### config.mk
export PLATFORM = ihp-sg13g2
export DESIGN_NAME = dsp_shared_arbiter
export DESIGN_NICKNAME = d
export VERILOG_FILES = /design/src/rtl/dsp_shared_arbiter_pkg.sv /design/src/rtl/dsp_rr_arbiter.sv /design/src/rtl/dsp_shared_arbiter.sv
export SDC_FILE = /design/constraint.sdc
export NUM_CORES = 1
export LEC_CHECK = 0
export CAP_MARGIN = 10
export CORE_AREA = 35 35 98 101
export DETAILED_ROUTE_END_ITERATION = 10
export DIE_AREA = 0 0 133 136
export DONT_BUFFER_PORTS = 1
export PLACE_DENSITY_LB_ADDON = 0.1
export RECOVER_POWER = 100
export SLEW_MARGIN = 20
export SYNTH_ARGS = -nofsm -noshare
export SYNTH_HDL_FRONTEND = slang
export SYNTH_SLANG_ARGS = --single-unit
### constraint.sdc
create_clock -name clk -period 1.5 [get_ports clk]
set_clock_uncertainty 0.1 [all_clocks]
set_input_delay 0.15 -clock clk [delete_from_list [all_inputs] [get_ports clk]]
set_output_delay 0.15 -clock clk [all_outputs]
set_load 0.005 [all_outputs]
### src/rtl/dsp_shared_arbiter_pkg.sv
// Shared constants and slice helper for the DSP sharing arbiter and its sub-blocks.
package dsp_shared_arbiter_pkg;

  // Must equal the register stages inside the shared DSP (input DFF + output DFF).
  localparam int DSP_ARB_LATENCY  = 2;
  localparam int DSP_ARB_ID_WIDTH = 2;

  // Low bit of requester idx's operand slice in a packed request bus.
  function automatic int op_lsb(input int idx, input int op_w);
    return idx * op_w;
  endfunction

endpackage

### src/rtl/dsp_rr_arbiter.sv
// Round-robin arbiter: request vector plus start pointer -> one-hot grant and encoded id.
module dsp_rr_arbiter #(
  parameter int NUM_REQ  = 4,
  parameter int ID_WIDTH = 2
) (
  input  logic [NUM_REQ-1:0]  req,
  input  logic [ID_WIDTH-1:0] ptr,
  output logic [NUM_REQ-1:0]  grant,
  output logic [ID_WIDTH-1:0] grant_id,
  output logic                grant_vld
);

  int                  sum;
  logic [ID_WIDTH-1:0] idx;

  // ptr is the first index searched; the first active request found from there wins.
  always_comb begin
    grant     = '0;
    grant_id  = '0;
    grant_vld = 1'b0;
    sum       = 0;
    idx       = '0;
    for (int off = 0; off < NUM_REQ; off++) begin
      sum = int'(ptr) + off;
      if (sum >= NUM_REQ) sum = sum - NUM_REQ;
      idx = ID_WIDTH'(sum);
      if (!grant_vld && req[idx]) begin
        grant[idx] = 1'b1;
        grant_id   = idx;
        grant_vld  = 1'b1;
      end
    end
  end

endmodule

### src/rtl/dsp_shared_arbiter.sv
// Shares one 2-stage registered DSP among NUM_REQ requesters and tags each result with its owner.
// Define DSP_ARB_FIXED_PRIO_EN for fixed lowest-index-wins priority instead of round-robin.
module dsp_shared_arbiter
  import dsp_shared_arbiter_pkg::*;
#(
  parameter int NUM_REQ    = 4,
  parameter int DATA_WIDTH = 4,
  parameter int LATENCY    = DSP_ARB_LATENCY,
  parameter int ID_WIDTH   = DSP_ARB_ID_WIDTH
) (
  input  logic                              clk,
  input  logic                              rst,
  input  logic [NUM_REQ-1:0]                req_valid,
  output logic [NUM_REQ-1:0]                req_ready,
  input  logic [NUM_REQ*(DATA_WIDTH/2)-1:0] req_a,
  input  logic [NUM_REQ*(DATA_WIDTH/2)-1:0] req_b,
  input  logic [NUM_REQ-1:0]                req_m,
  output logic [DATA_WIDTH/2-1:0]           dsp_a,
  output logic [DATA_WIDTH/2-1:0]           dsp_b,
  output logic                              dsp_m,
  input  logic [DATA_WIDTH-1:0]             dsp_out,
  output logic                              rsp_valid,
  output logic [ID_WIDTH-1:0]               rsp_id,
  output logic [DATA_WIDTH-1:0]             rsp_data,
  output logic                              busy
);

  localparam int OP_W = DATA_WIDTH / 2;

  logic [NUM_REQ-1:0]  grant;
  logic [ID_WIDTH-1:0] grant_id;
  logic                grant_vld;
  logic                accept;
  logic [ID_WIDTH-1:0] ptr;
  logic [LATENCY-1:0]  vld_p;
  logic [ID_WIDTH-1:0] id_p [LATENCY];

  dsp_rr_arbiter #(
    .NUM_REQ  (NUM_REQ),
    .ID_WIDTH (ID_WIDTH)
  ) u_arb (
    .req       (req_valid),
    .ptr       (ptr),
    .grant     (grant),
    .grant_id  (grant_id),
    .grant_vld (grant_vld)
  );

  assign req_ready = rst ? '0 : grant;
  assign accept    = grant_vld & ~rst;

`ifdef DSP_ARB_FIXED_PRIO_EN
  // Searching always from index 0 turns the round-robin search into fixed priority.
  assign ptr = '0;
`else
  always_ff @(posedge clk) begin
    if (rst) begin
      ptr <= '0;
    end else if (accept) begin
      ptr <= (grant_id == ID_WIDTH'(NUM_REQ - 1)) ? '0 : grant_id + ID_WIDTH'(1);
    end
  end
`endif

  // Issue: one-hot OR-mux of the granted operands; zeros when nothing is granted.
  always_comb begin
    dsp_a = '0;
    dsp_b = '0;
    dsp_m = 1'b0;
    for (int i = 0; i < NUM_REQ; i++) begin
      if (req_ready[i]) begin
        dsp_a = dsp_a | req_a[op_lsb(i, OP_W) +: OP_W];
        dsp_b = dsp_b | req_b[op_lsb(i, OP_W) +: OP_W];
        dsp_m = dsp_m | req_m[i];
      end
    end
  end

  // Stage p0 .. p(LATENCY-1): tag pipeline tracking the DSP's internal registers.
  always_ff @(posedge clk) begin
    if (rst) begin
      vld_p <= '0;
    end else begin
      vld_p[0] <= accept;
      for (int s = 1; s < LATENCY; s++) vld_p[s] <= vld_p[s-1];
    end
  end

  always_ff @(posedge clk) begin
    id_p[0] <= grant_id;
    for (int s = 1; s < LATENCY; s++) id_p[s] <= id_p[s-1];
  end

  // Retire: last tag stage lines up with the DSP's registered output.
  assign rsp_valid = vld_p[LATENCY-1];
  assign rsp_id    = rsp_valid ? id_p[LATENCY-1] : '0;
  assign rsp_data  = rsp_valid ? dsp_out : '0;
  assign busy      = |vld_p;

endmodule

==> impl_metrics.csv, run 1 <==
group,metric,value,unit
status,outcome,"completed",
timing,finalHoldViolations,0,
setup_path,critPathArrivalTime,1.16,ns
global_route,grtUsageTotal,3.01,%
power,vdd_drop_max,1.42,mV
die,tapCellCount,0,
global_route,antenna_found_initial,0,
drt,wl_per_cell,37.6,um
drt,dr.first_iter.drc_count,29,
global_route,grt_max_degree,17,
timing,whs,0.0131,ns
setup_path,endpoint_kind,"primary output",
placed_design,dp_hpwl,3480,um
global_route,grt_first_pass_wirelength,5670,um
die,ios,47,
clocking,cts-buffers-inserted,3,
drt,drt-total-wl,4140,um
power,p_per_area,377,nW/um^2
drt,viasPerCell,6.66,
finish,final_common_cell,"inv_1",
clocking,cts-root-buf,"buf_2",
global_route,grt_pass1_vias,708,
logic_synthesis,synth-seq-cells,8,
finish,drive_gt1_share,4.55,%
timing,finalSetupTns,0,ns
die,dieArea,18100,sq um
job,max_cap_violations,0,
finish,diodes,0,
clocking,cts-htree-levels,1,
finish,final_cells,110,
timing,slew_viol_final,0,
drt,dr_total_vias,733,
placed_design,pre_cts_slack,0.220,ns
logic_synthesis,syn_inst,100,
drt,dr.pass1.iters,4,
finish,seqCellArea,392,sq um
logic_synthesis,synth_area,1330,sq um
setup_path,start_kind,"flop",
die,fp.coreArea,3800,sq um
clocking,clkSlewWorstSetupHoldPaths,0.05,ns
setup_path,max_stage_delay,0.21,ns
logic_synthesis,ys_seq_area_share,29.5,%
placed_design,finalWeightedCongestion,0.570,
finish,area_growth,0.273,%
finish,fin_util,35.0,%
finish,finalNetCount,142,
drt,drc,0,
timing,rsz0062_at_grt,"false",
timing,maxSlewHeadroom,86.2,%
finish,final_cell_mix,"inv_1 (16), or4_1 (10), dfrbpq_1 (8), tiehi (8), and2_1 (7)",
timing,finalCritPeriodShare,93.9,%
min_path,hp-class,"input port to flop",
logic_synthesis,yosysUniqueCellTypes,23,
timing,setup-violations-final,0,
power,leakage,154,nW
clocking,worstSkewPairLatency,0.15,ns
setup_path,path_cells,"buf_1, nor2_1, a221oi_1, buf_1, or4_1, nand4_1",
die,die_h,136,um
setup_path,cpMaxStageDelayCell,"dfrbpq_1",
timing,drv_fanout,0,
placed_design,io_buffers,0,
clocking,cts_max_path_buffers,2,
setup_path,crit_fanout,6,
die,dieWidth,133,um
timing,final.min_clock_period,1.41,ns
finish,multi_input_area,715,sq um
timing,fmax,710,MHz
setup_path,cp.required,1.25,ns
die,initial_core_util,34.9,%
clocking,clock-sinks,8,
finish,fillers,277,
setup_path,path_class,"flop to primary output",
logic_synthesis,ys_warn_count,1,
placed_design,placedCellCount,104,
clocking,cts_tree,"done",
timing,setup_slack,0.0914,ns
setup_path,crit_top_cell,"buf_1",
die,row_count,16,
drt,ant_nets,0,
global_route,overflow,0,
timing,worstMarginPinSlew,0.346,ns
logic_synthesis,avgSynthCellArea,13.3,sq um
cells in the mapped netlist:
library cell / count / area [sq um]
nor4_1: 1 / 10.9
a21o_1: 1 / 12.7
o21ai_1: 3 / 27.2
nand2b_1: 6 / 54.4
a22oi_1: 1 / 10.8
nor3_1: 3 / 27.2
or2_1: 1 / 9.07
inv_2: 1 / 7.26
buf_8: 5 / 118
nand4_1: 5 / 54.4
nor2b_1: 4 / 36.3
and2_1: 7 / 63.5
tiehi: 1 / 7.26
inv_1: 15 / 81.6
nor2_1: 4 / 29.0
nand2_1: 6 / 43.5
buf_1: 1 / 7.26
dfrbpq_1: 8 / 392
a21oi_1: 4 / 36.3
a221oi_1: 6 / 87.1
nand3_1: 5 / 45.4
or2_2: 2 / 21.8
or4_1: 10 / 145
per-layer routing:
layer	vias to the layer above	share of wire (%)	wire [um]	track usage, %
Metal1	367	-	-	-
Metal2	350	50	2070	7.02
Metal3	16	48	2000	5.20
Metal4	0	1.6	66	0
Metal5	-	0	0	0
critical path: cells and delay by family (launching register included):
family          cells  cell delay, ns
compound gates      1            0.15
buf+inv             2            0.30
flops               1            0.21
simple gates        3            0.35
metrics by stage:
step,power [mW],area (sq um)
2_1_floorplan,0.412,1380
3_3_place_gp,0.418,1280
3_5_place_dp,0.419,1280
4_1_cts,0.507,1320
5_1_grt,0.533,1330
6_report,0.503,1330
sequential cells by signal (all words and copies together), names as in the netlist:
name and count:
id_p 4, vld_p 2, ptr 2
area by class of cell:
class / instances / area share (%)
Multi-Input combinational cell: 69 / 53.7
Sequential cell: 8 / 29.4
Inverter: 16 / 6.54
Tie cell: 8 / 4.36
Timing Repair Buffer: 6 / 3.95
Clock buffer: 3 / 2.04
cell families (layout without fill, tap and decap cells):
family / count (synthesis) / in the layout / share of synthesized area (%)
flops: 8 / 8 / 29.5
simple gates: 54 / 54 / 40.7
compound gates: 15 / 15 / 13.1
other cells: 1 / 8 / 0.546
buf+inv: 22 / 25 / 16.1
what timing repair did:
| action | CTS | global route |
|---|---|---|
| hold endpoints to repair | 3 | 0 |
| setup endpoints to repair | 0 | 6 |
| setup buffers | 0 | 2 |
| hold buffers | 1 | 0 |
| resized for setup | 0 | 0 |
power breakdown:
part	switching, mW	internal (mW)
Clock	0.0440	0.0395
Sequential	0.00592	0.313
Combinational	0.0601	0.0397
Total	0.110	0.392
path summary, 6_finish.rpt:
| path | start | end | slack [ns] | cells past startpoint |
|---|---|---|---|---|
| worst max-delay path | ptr[1] | dsp_a[0] | 0.09 | 6 |
| worst min-delay path | rst | ptr[0] | 0.01 | 2 |
| worst max register to register | ptr[1] | ptr[1] | 0.35 | 6 |
| worst min register to register | id_p[0][1] | id_p[0][3] | 0.10 | 0 |
Power figures use the tool's default switching activity.
==> run 2: changes to the inputs <==
--- a/config.mk
+++ b/config.mk
@@ -11,7 +11,6 @@
 export DIE_AREA = 0 0 133 136
 export DONT_BUFFER_PORTS = 1
 export PLACE_DENSITY_LB_ADDON = 0.1
-export RECOVER_POWER = 100
 export SLEW_MARGIN = 20
 export SYNTH_ARGS = -nofsm -noshare
 export SYNTH_HDL_FRONTEND = slang
==> run 2 against run 1 <==
  * Global-route usage unchanged
  * Core utilization up 0.14 points
  * Register-to-register slack better by 0.02 ns
  * Clock power about the same
  * First-iteration DRC count unchanged
  * Critical path type unchanged
==> impl_metrics.csv, run 2 (synthesis gave the netlist of run 1 again) <==
group,metric,value,unit
status,outcome,"completed",
setup_path,path_cells,"buf_1, nor2_1, a221oi_1, buf_1, or4_1, nand4_1",
placed_design,finalWeightedCongestion,0.570,
die,row_count,16,
clocking,cts_max_path_buffers,2,
setup_path,start_kind,"flop",
drt,dr.pass1.iters,4,
setup_path,max_stage_delay,0.21,ns
global_route,grt_max_degree,17,
clocking,cts-buffers-inserted,3,
clocking,clock-sinks,8,
placed_design,dp_hpwl,3480,um
setup_path,crit_top_cell,"buf_1",
finish,drive_gt1_share,7.27,%
timing,rsz0062_at_grt,"false",
die,ios,47,
timing,finalCritPeriodShare,92.9,%
die,dieWidth,133,um
timing,setup-violations-final,0,
finish,largest_reg_flops,4,
drt,wl_per_cell,37.5,um
timing,slew_viol_final,0,
global_route,grtUsageTotal,3.01,%
die,fp.coreArea,3800,sq um
timing,finalHoldViolations,0,
placed_design,io_buffers,0,
power,vdd_drop_max,1.43,mV
min_path,hp-class,"input port to flop",
setup_path,path_buf_inv,2,
clocking,worstSkewPairLatency,0.15,ns
finish,finalNetCount,142,
clocking,cts_tree,"done",
power,p_per_area,377,nW/um^2
global_route,antenna_found_initial,0,
timing,maxSlewHeadroom,85.6,%
power,finalPower,0.504,mW
finish,area_growth,0.683,%
global_route,grt_first_pass_wirelength,5670,um
setup_path,endpoint_kind,"primary output",
clocking,cts-root-buf,"buf_2",
drt,drt-total-wl,4130,um
die,dieArea,18100,sq um
setup_path,path_class,"flop to primary output",
setup_path,cp.required,1.25,ns
job,max_cap_violations,0,
die,initial_core_util,34.9,%
timing,drv_fanout,0,
global_route,overflow,0,
timing,worstMarginPinSlew,0.360,ns
setup_path,critPathArrivalTime,1.14,ns
drt,ant_nets,0,
finish,final_common_cell,"inv_1",
finish,regMostFlops,"id_p",
timing,finalSetupTns,0,ns
global_route,grt_pass1_vias,708,
setup_path,cpMaxStageDelayCell,"dfrbpq_1",
timing,final.min_clock_period,1.39,ns
drt,viasPerCell,6.46,
setup_path,crit_fanout,6,
timing,fmax,717,MHz
drt,drc,0,
setup_path,cp_top_family,"simple AND/OR/NAND/NOR gates",
die,tapCellCount,0,
die,die_h,136,um
finish,top_regs,"id_p (4), ptr (2), vld_p (2)",
finish,diodes,0,
clocking,clkSlewWorstSetupHoldPaths,0.05,ns
finish,final_cell_mix,"inv_1 (15), or4_1 (10), dfrbpq_1 (8), tiehi (8), and2_1 (7)",
drt,dr.first_iter.drc_count,29,
clocking,cts-htree-levels,1,
power,leakage,155,nW
drt,dr_total_vias,711,
## run 2: changes by cell type in the layout (fill, tap and decap cells not counted)
cell   previous run  this run
buf_1             5         3
buf_2             3         5
inv_1            16        15
inv_2             0         1
## run 2: layout make-up
type / count / area (sq um)
fill: 275 / 2470
multi-input combinational: 69 / 715
sequential: 8 / 392
inverter: 16 / 88.9
tie: 8 / 58.1
timing repair buffer: 6 / 56.2
clock buffer: 3 / 27.2
## run 2: power by group
part           switching (mW)  total, mW  internal (mW)
registers             0.00615      0.319          0.313
logic                  0.0602      0.101         0.0412
clock network          0.0442     0.0838         0.0395
## run 2: metal layers
metal | vias to the layer above | GRT usage, % | part of all wire, % | routed length [um]
Metal1 | 366 | - | - | -
Metal2 | 335 | 7.02 | 51 | 2120
Metal3 | 10 | 5.20 | 48 | 1980
Metal4 | 0 | 0 | 0.75 | 31
Metal5 | - | 0 | 0 | 0
## run 2: final timing paths
check,start,endpoint,slack (ns),cells past startpoint
worst max register to register,ptr[1],ptr[1],0.37,6
worst min register to register,id_p[0][1],id_p[0][3],0.10,0
worst min-delay path,rst,ptr[0],0.01,2
worst max-delay path,ptr[1],dsp_a[0],0.11,6
## run 2: worst reg2reg max path: stages (launching register included)
cell	delay [ns]
dfrbpq_1	0.21
buf_1	0.13
nor2_1	0.06
a221oi_1	0.14
buf_1	0.16
nand2b_1	0.12
a221oi_1	0.07
## run 2: what timing repair did
item                                    4_1_cts  5_1_grt
hold buffers                                  1        0
setup buffers                                 0        2
endpoints found under the hold margin         3        0
resized for setup                             0        0
endpoints found under the setup margin        0        6
## run 2: metrics by stage
stage                     hold WS (ns)  cell area, sq um  std cells  utilization, %  worst slack [ns]
final                           0.0128              1340        110            35.2             0.106
after detailed placement        0.0855              1280        104            33.5             0.220
after global routing           0.00178              1340        110            35.2            0.0200
after floorplan                 0.0836              1380        107               -             0.427
after global placement          0.0838              1280        104            33.5             0.260
after CTS                       0.0122              1320        108            34.7            0.0328
==> run 3: changes to the inputs <==
==> constraint.sdc (replaced) <==
create_clock -name clk -period 1.5 [get_ports clk]
set_clock_uncertainty 0.1 [all_clocks]
set_input_delay 0.075 -clock clk [delete_from_list [all_inputs] [get_ports clk]]
set_output_delay 0.075 -clock clk [all_outputs]
set_load 0.005 [all_outputs]
==> run 3 against run 2 <==
  * Hold slack gained 0.029 ns
  * Non-clock buffer count grew 3
  * Die area did not move
  * Sequential share of layout area shrank 1.3 points
  * Largest cell class unchanged
==> impl_metrics.csv, run 3 (synthesis gave the netlist of run 1 again) <==
group,metric,value,unit
power,finalPower,0.509,mW
finish,final_common_cell,"inv_1",
setup_path,cp.required,1.32,ns
min_path,holdPathEnd,"ptr[1]",
drt,dr_total_vias,707,
timing,setup_slack,0.108,ns
setup_path,path_class,"flop to primary output",
global_route,grt_max_degree,16,
finish,regMostFlops,"id_p",
setup_path,r2r_end,"id_p[0][0]",
clocking,cts_max_path_buffers,2,
drt,viasPerCell,6.26,
global_route,grt_first_pass_wirelength,5460,um
drt,dr.pass1.iters,4,
clocking,cts_setup_buffers,0,
clocking,worstSkewPairLatency,0.15,ns
finish,largest_reg_flops,4,
min_path,min_from,"req_valid[3]",
setup_path,rr_worst_depth,4,
clocking,clock-sinks,8,
drt,drc,0,
clocking,clkSlewWorstSetupHoldPaths,0.05,ns
timing,setup-violations-final,0,
drt,drt-total-wl,4050,um
drt,dr.first_iter.drc_count,21,
die,tapCellCount,0,
timing,fmax,718,MHz
clocking,cts-resized-gates,0,
die,ios,47,
finish,final_cell_mix,"inv_1 (15), or4_1 (10), dfrbpq_1 (8), tiehi (8), and2_1 (7)",
placed_design,dp_hpwl,3410,um
timing,slew_viol_final,0,
timing,maxSlewHeadroom,82.5,%
status,outcome,"completed",
timing,worstMarginPinSlew,0.438,ns
global_route,grtUsageTotal,2.87,%
drt,ant_nets,0,
finish,finalNetCount,145,
setup_path,reg2reg_from,"ptr[0]",
die,dieWidth,133,um
finish,final_cell_area,1400,sq um
timing,whs,0.0418,ns
die,die_h,136,um
power,vdd_drop_max,2.92,mV
placed_design,finalWeightedCongestion,0.571,
timing,finalHoldViolations,0,
setup_path,start_kind,"flop",
min_path,hp-class,"input port to flop",
finish,area_growth,5.46,%
timing,final.min_clock_period,1.39,ns
finish,diodes,0,
setup_path,r2r_slack,0.34,ns
clocking,cts_tree,"done",
placed_design,io_buffers,0,
die,initial_core_util,34.9,%
clocking,cts-buffers-inserted,3,
placed_design,pre_cts_slack,0.301,ns
drt,wl_per_cell,35.8,um
global_route,overflow,0,
setup_path,crit_fanout,6,
global_route,antenna_found_initial,0,
die,dieArea,18100,sq um
job,max_cap_violations,0,
clocking,cts-htree-levels,1,
min_path,hold_depth,3,
die,fp.coreArea,3800,sq um
power,p_per_area,363,nW/um^2
placed_design,placed_area,1280,sq um
finish,drive_gt1_share,5.31,%
timing,finalSetupTns,0,ns
timing,rsz0062_at_grt,"false",
clocking,cts-root-buf,"buf_2",
setup_path,critPathArrivalTime,1.22,ns
timing,finalCritPeriodShare,92.8,%
global_route,grt_pass1_vias,694,
timing,drv_fanout,0,
die,row_count,16,
power,leakage,153,nW
setup_path,endpoint_kind,"primary output",
finish,top_regs,"id_p (4), ptr (2), vld_p (2)",
## run 3: layer usage
layer / global-route usage (%) / wire length [um] / vias up
Metal3: 5.12 / 1980 / 6
Metal5: 0 / 0 / -
Metal2: 6.52 / 2020 / 328
Metal4: 0 / 40 / 0
Metal1: - / - / 373
## run 3: worst max path at each step
stage	startpoint	endpoint	cells past startpoint
4_1_cts	ptr[1]	dsp_b[0]	5
3_5_place_dp	ptr[1]	dsp_m	5
2_1_floorplan	ptr[1]	dsp_a[0]	5
3_3_place_gp	ptr[1]	dsp_m	5
5_1_grt	ptr[1]	dsp_a[0]	5
6_report	ptr[1]	dsp_b[0]	5
## run 3: per-stage QoR
stage / std cells / utilization (%)
finish: 113 / 36.8
CTS: 113 / 36.8
detailed placement: 104 / 33.5
global route: 113 / 36.8
floorplan: 107 / -
global placement: 104 / 33.5
## run 3: area by class of cell
class / instances / area (sq um)
clock buffer: 3 / 27.2
fill: 260 / 2400
inverter: 16 / 88.9
multi-input combinational: 69 / 715
sequential: 8 / 392
tie: 8 / 58.1
timing repair buffer: 9 / 120
## run 3: power breakdown
| part | total, mW | switching [mW] | internal, mW |
|---|---|---|---|
| clock network | 0.0844 | 0.0448 | 0.0395 |
| logic | 0.105 | 0.0579 | 0.0471 |
| registers | 0.319 | 0.00608 | 0.313 |
## run 3: timing repair
action                                  CTS  global route
endpoints found under the setup margin    0             0
hold buffers                              6             0
endpoints found under the hold margin     6             0
## run 3: critical path, stage by stage, from the launching register on
cell and delay (ns):
dfrbpq_1 0.20, buf_1 0.12, a21o_1 0.13, a221oi_1 0.39, nand2_1 0.13, nand4_1 0.09
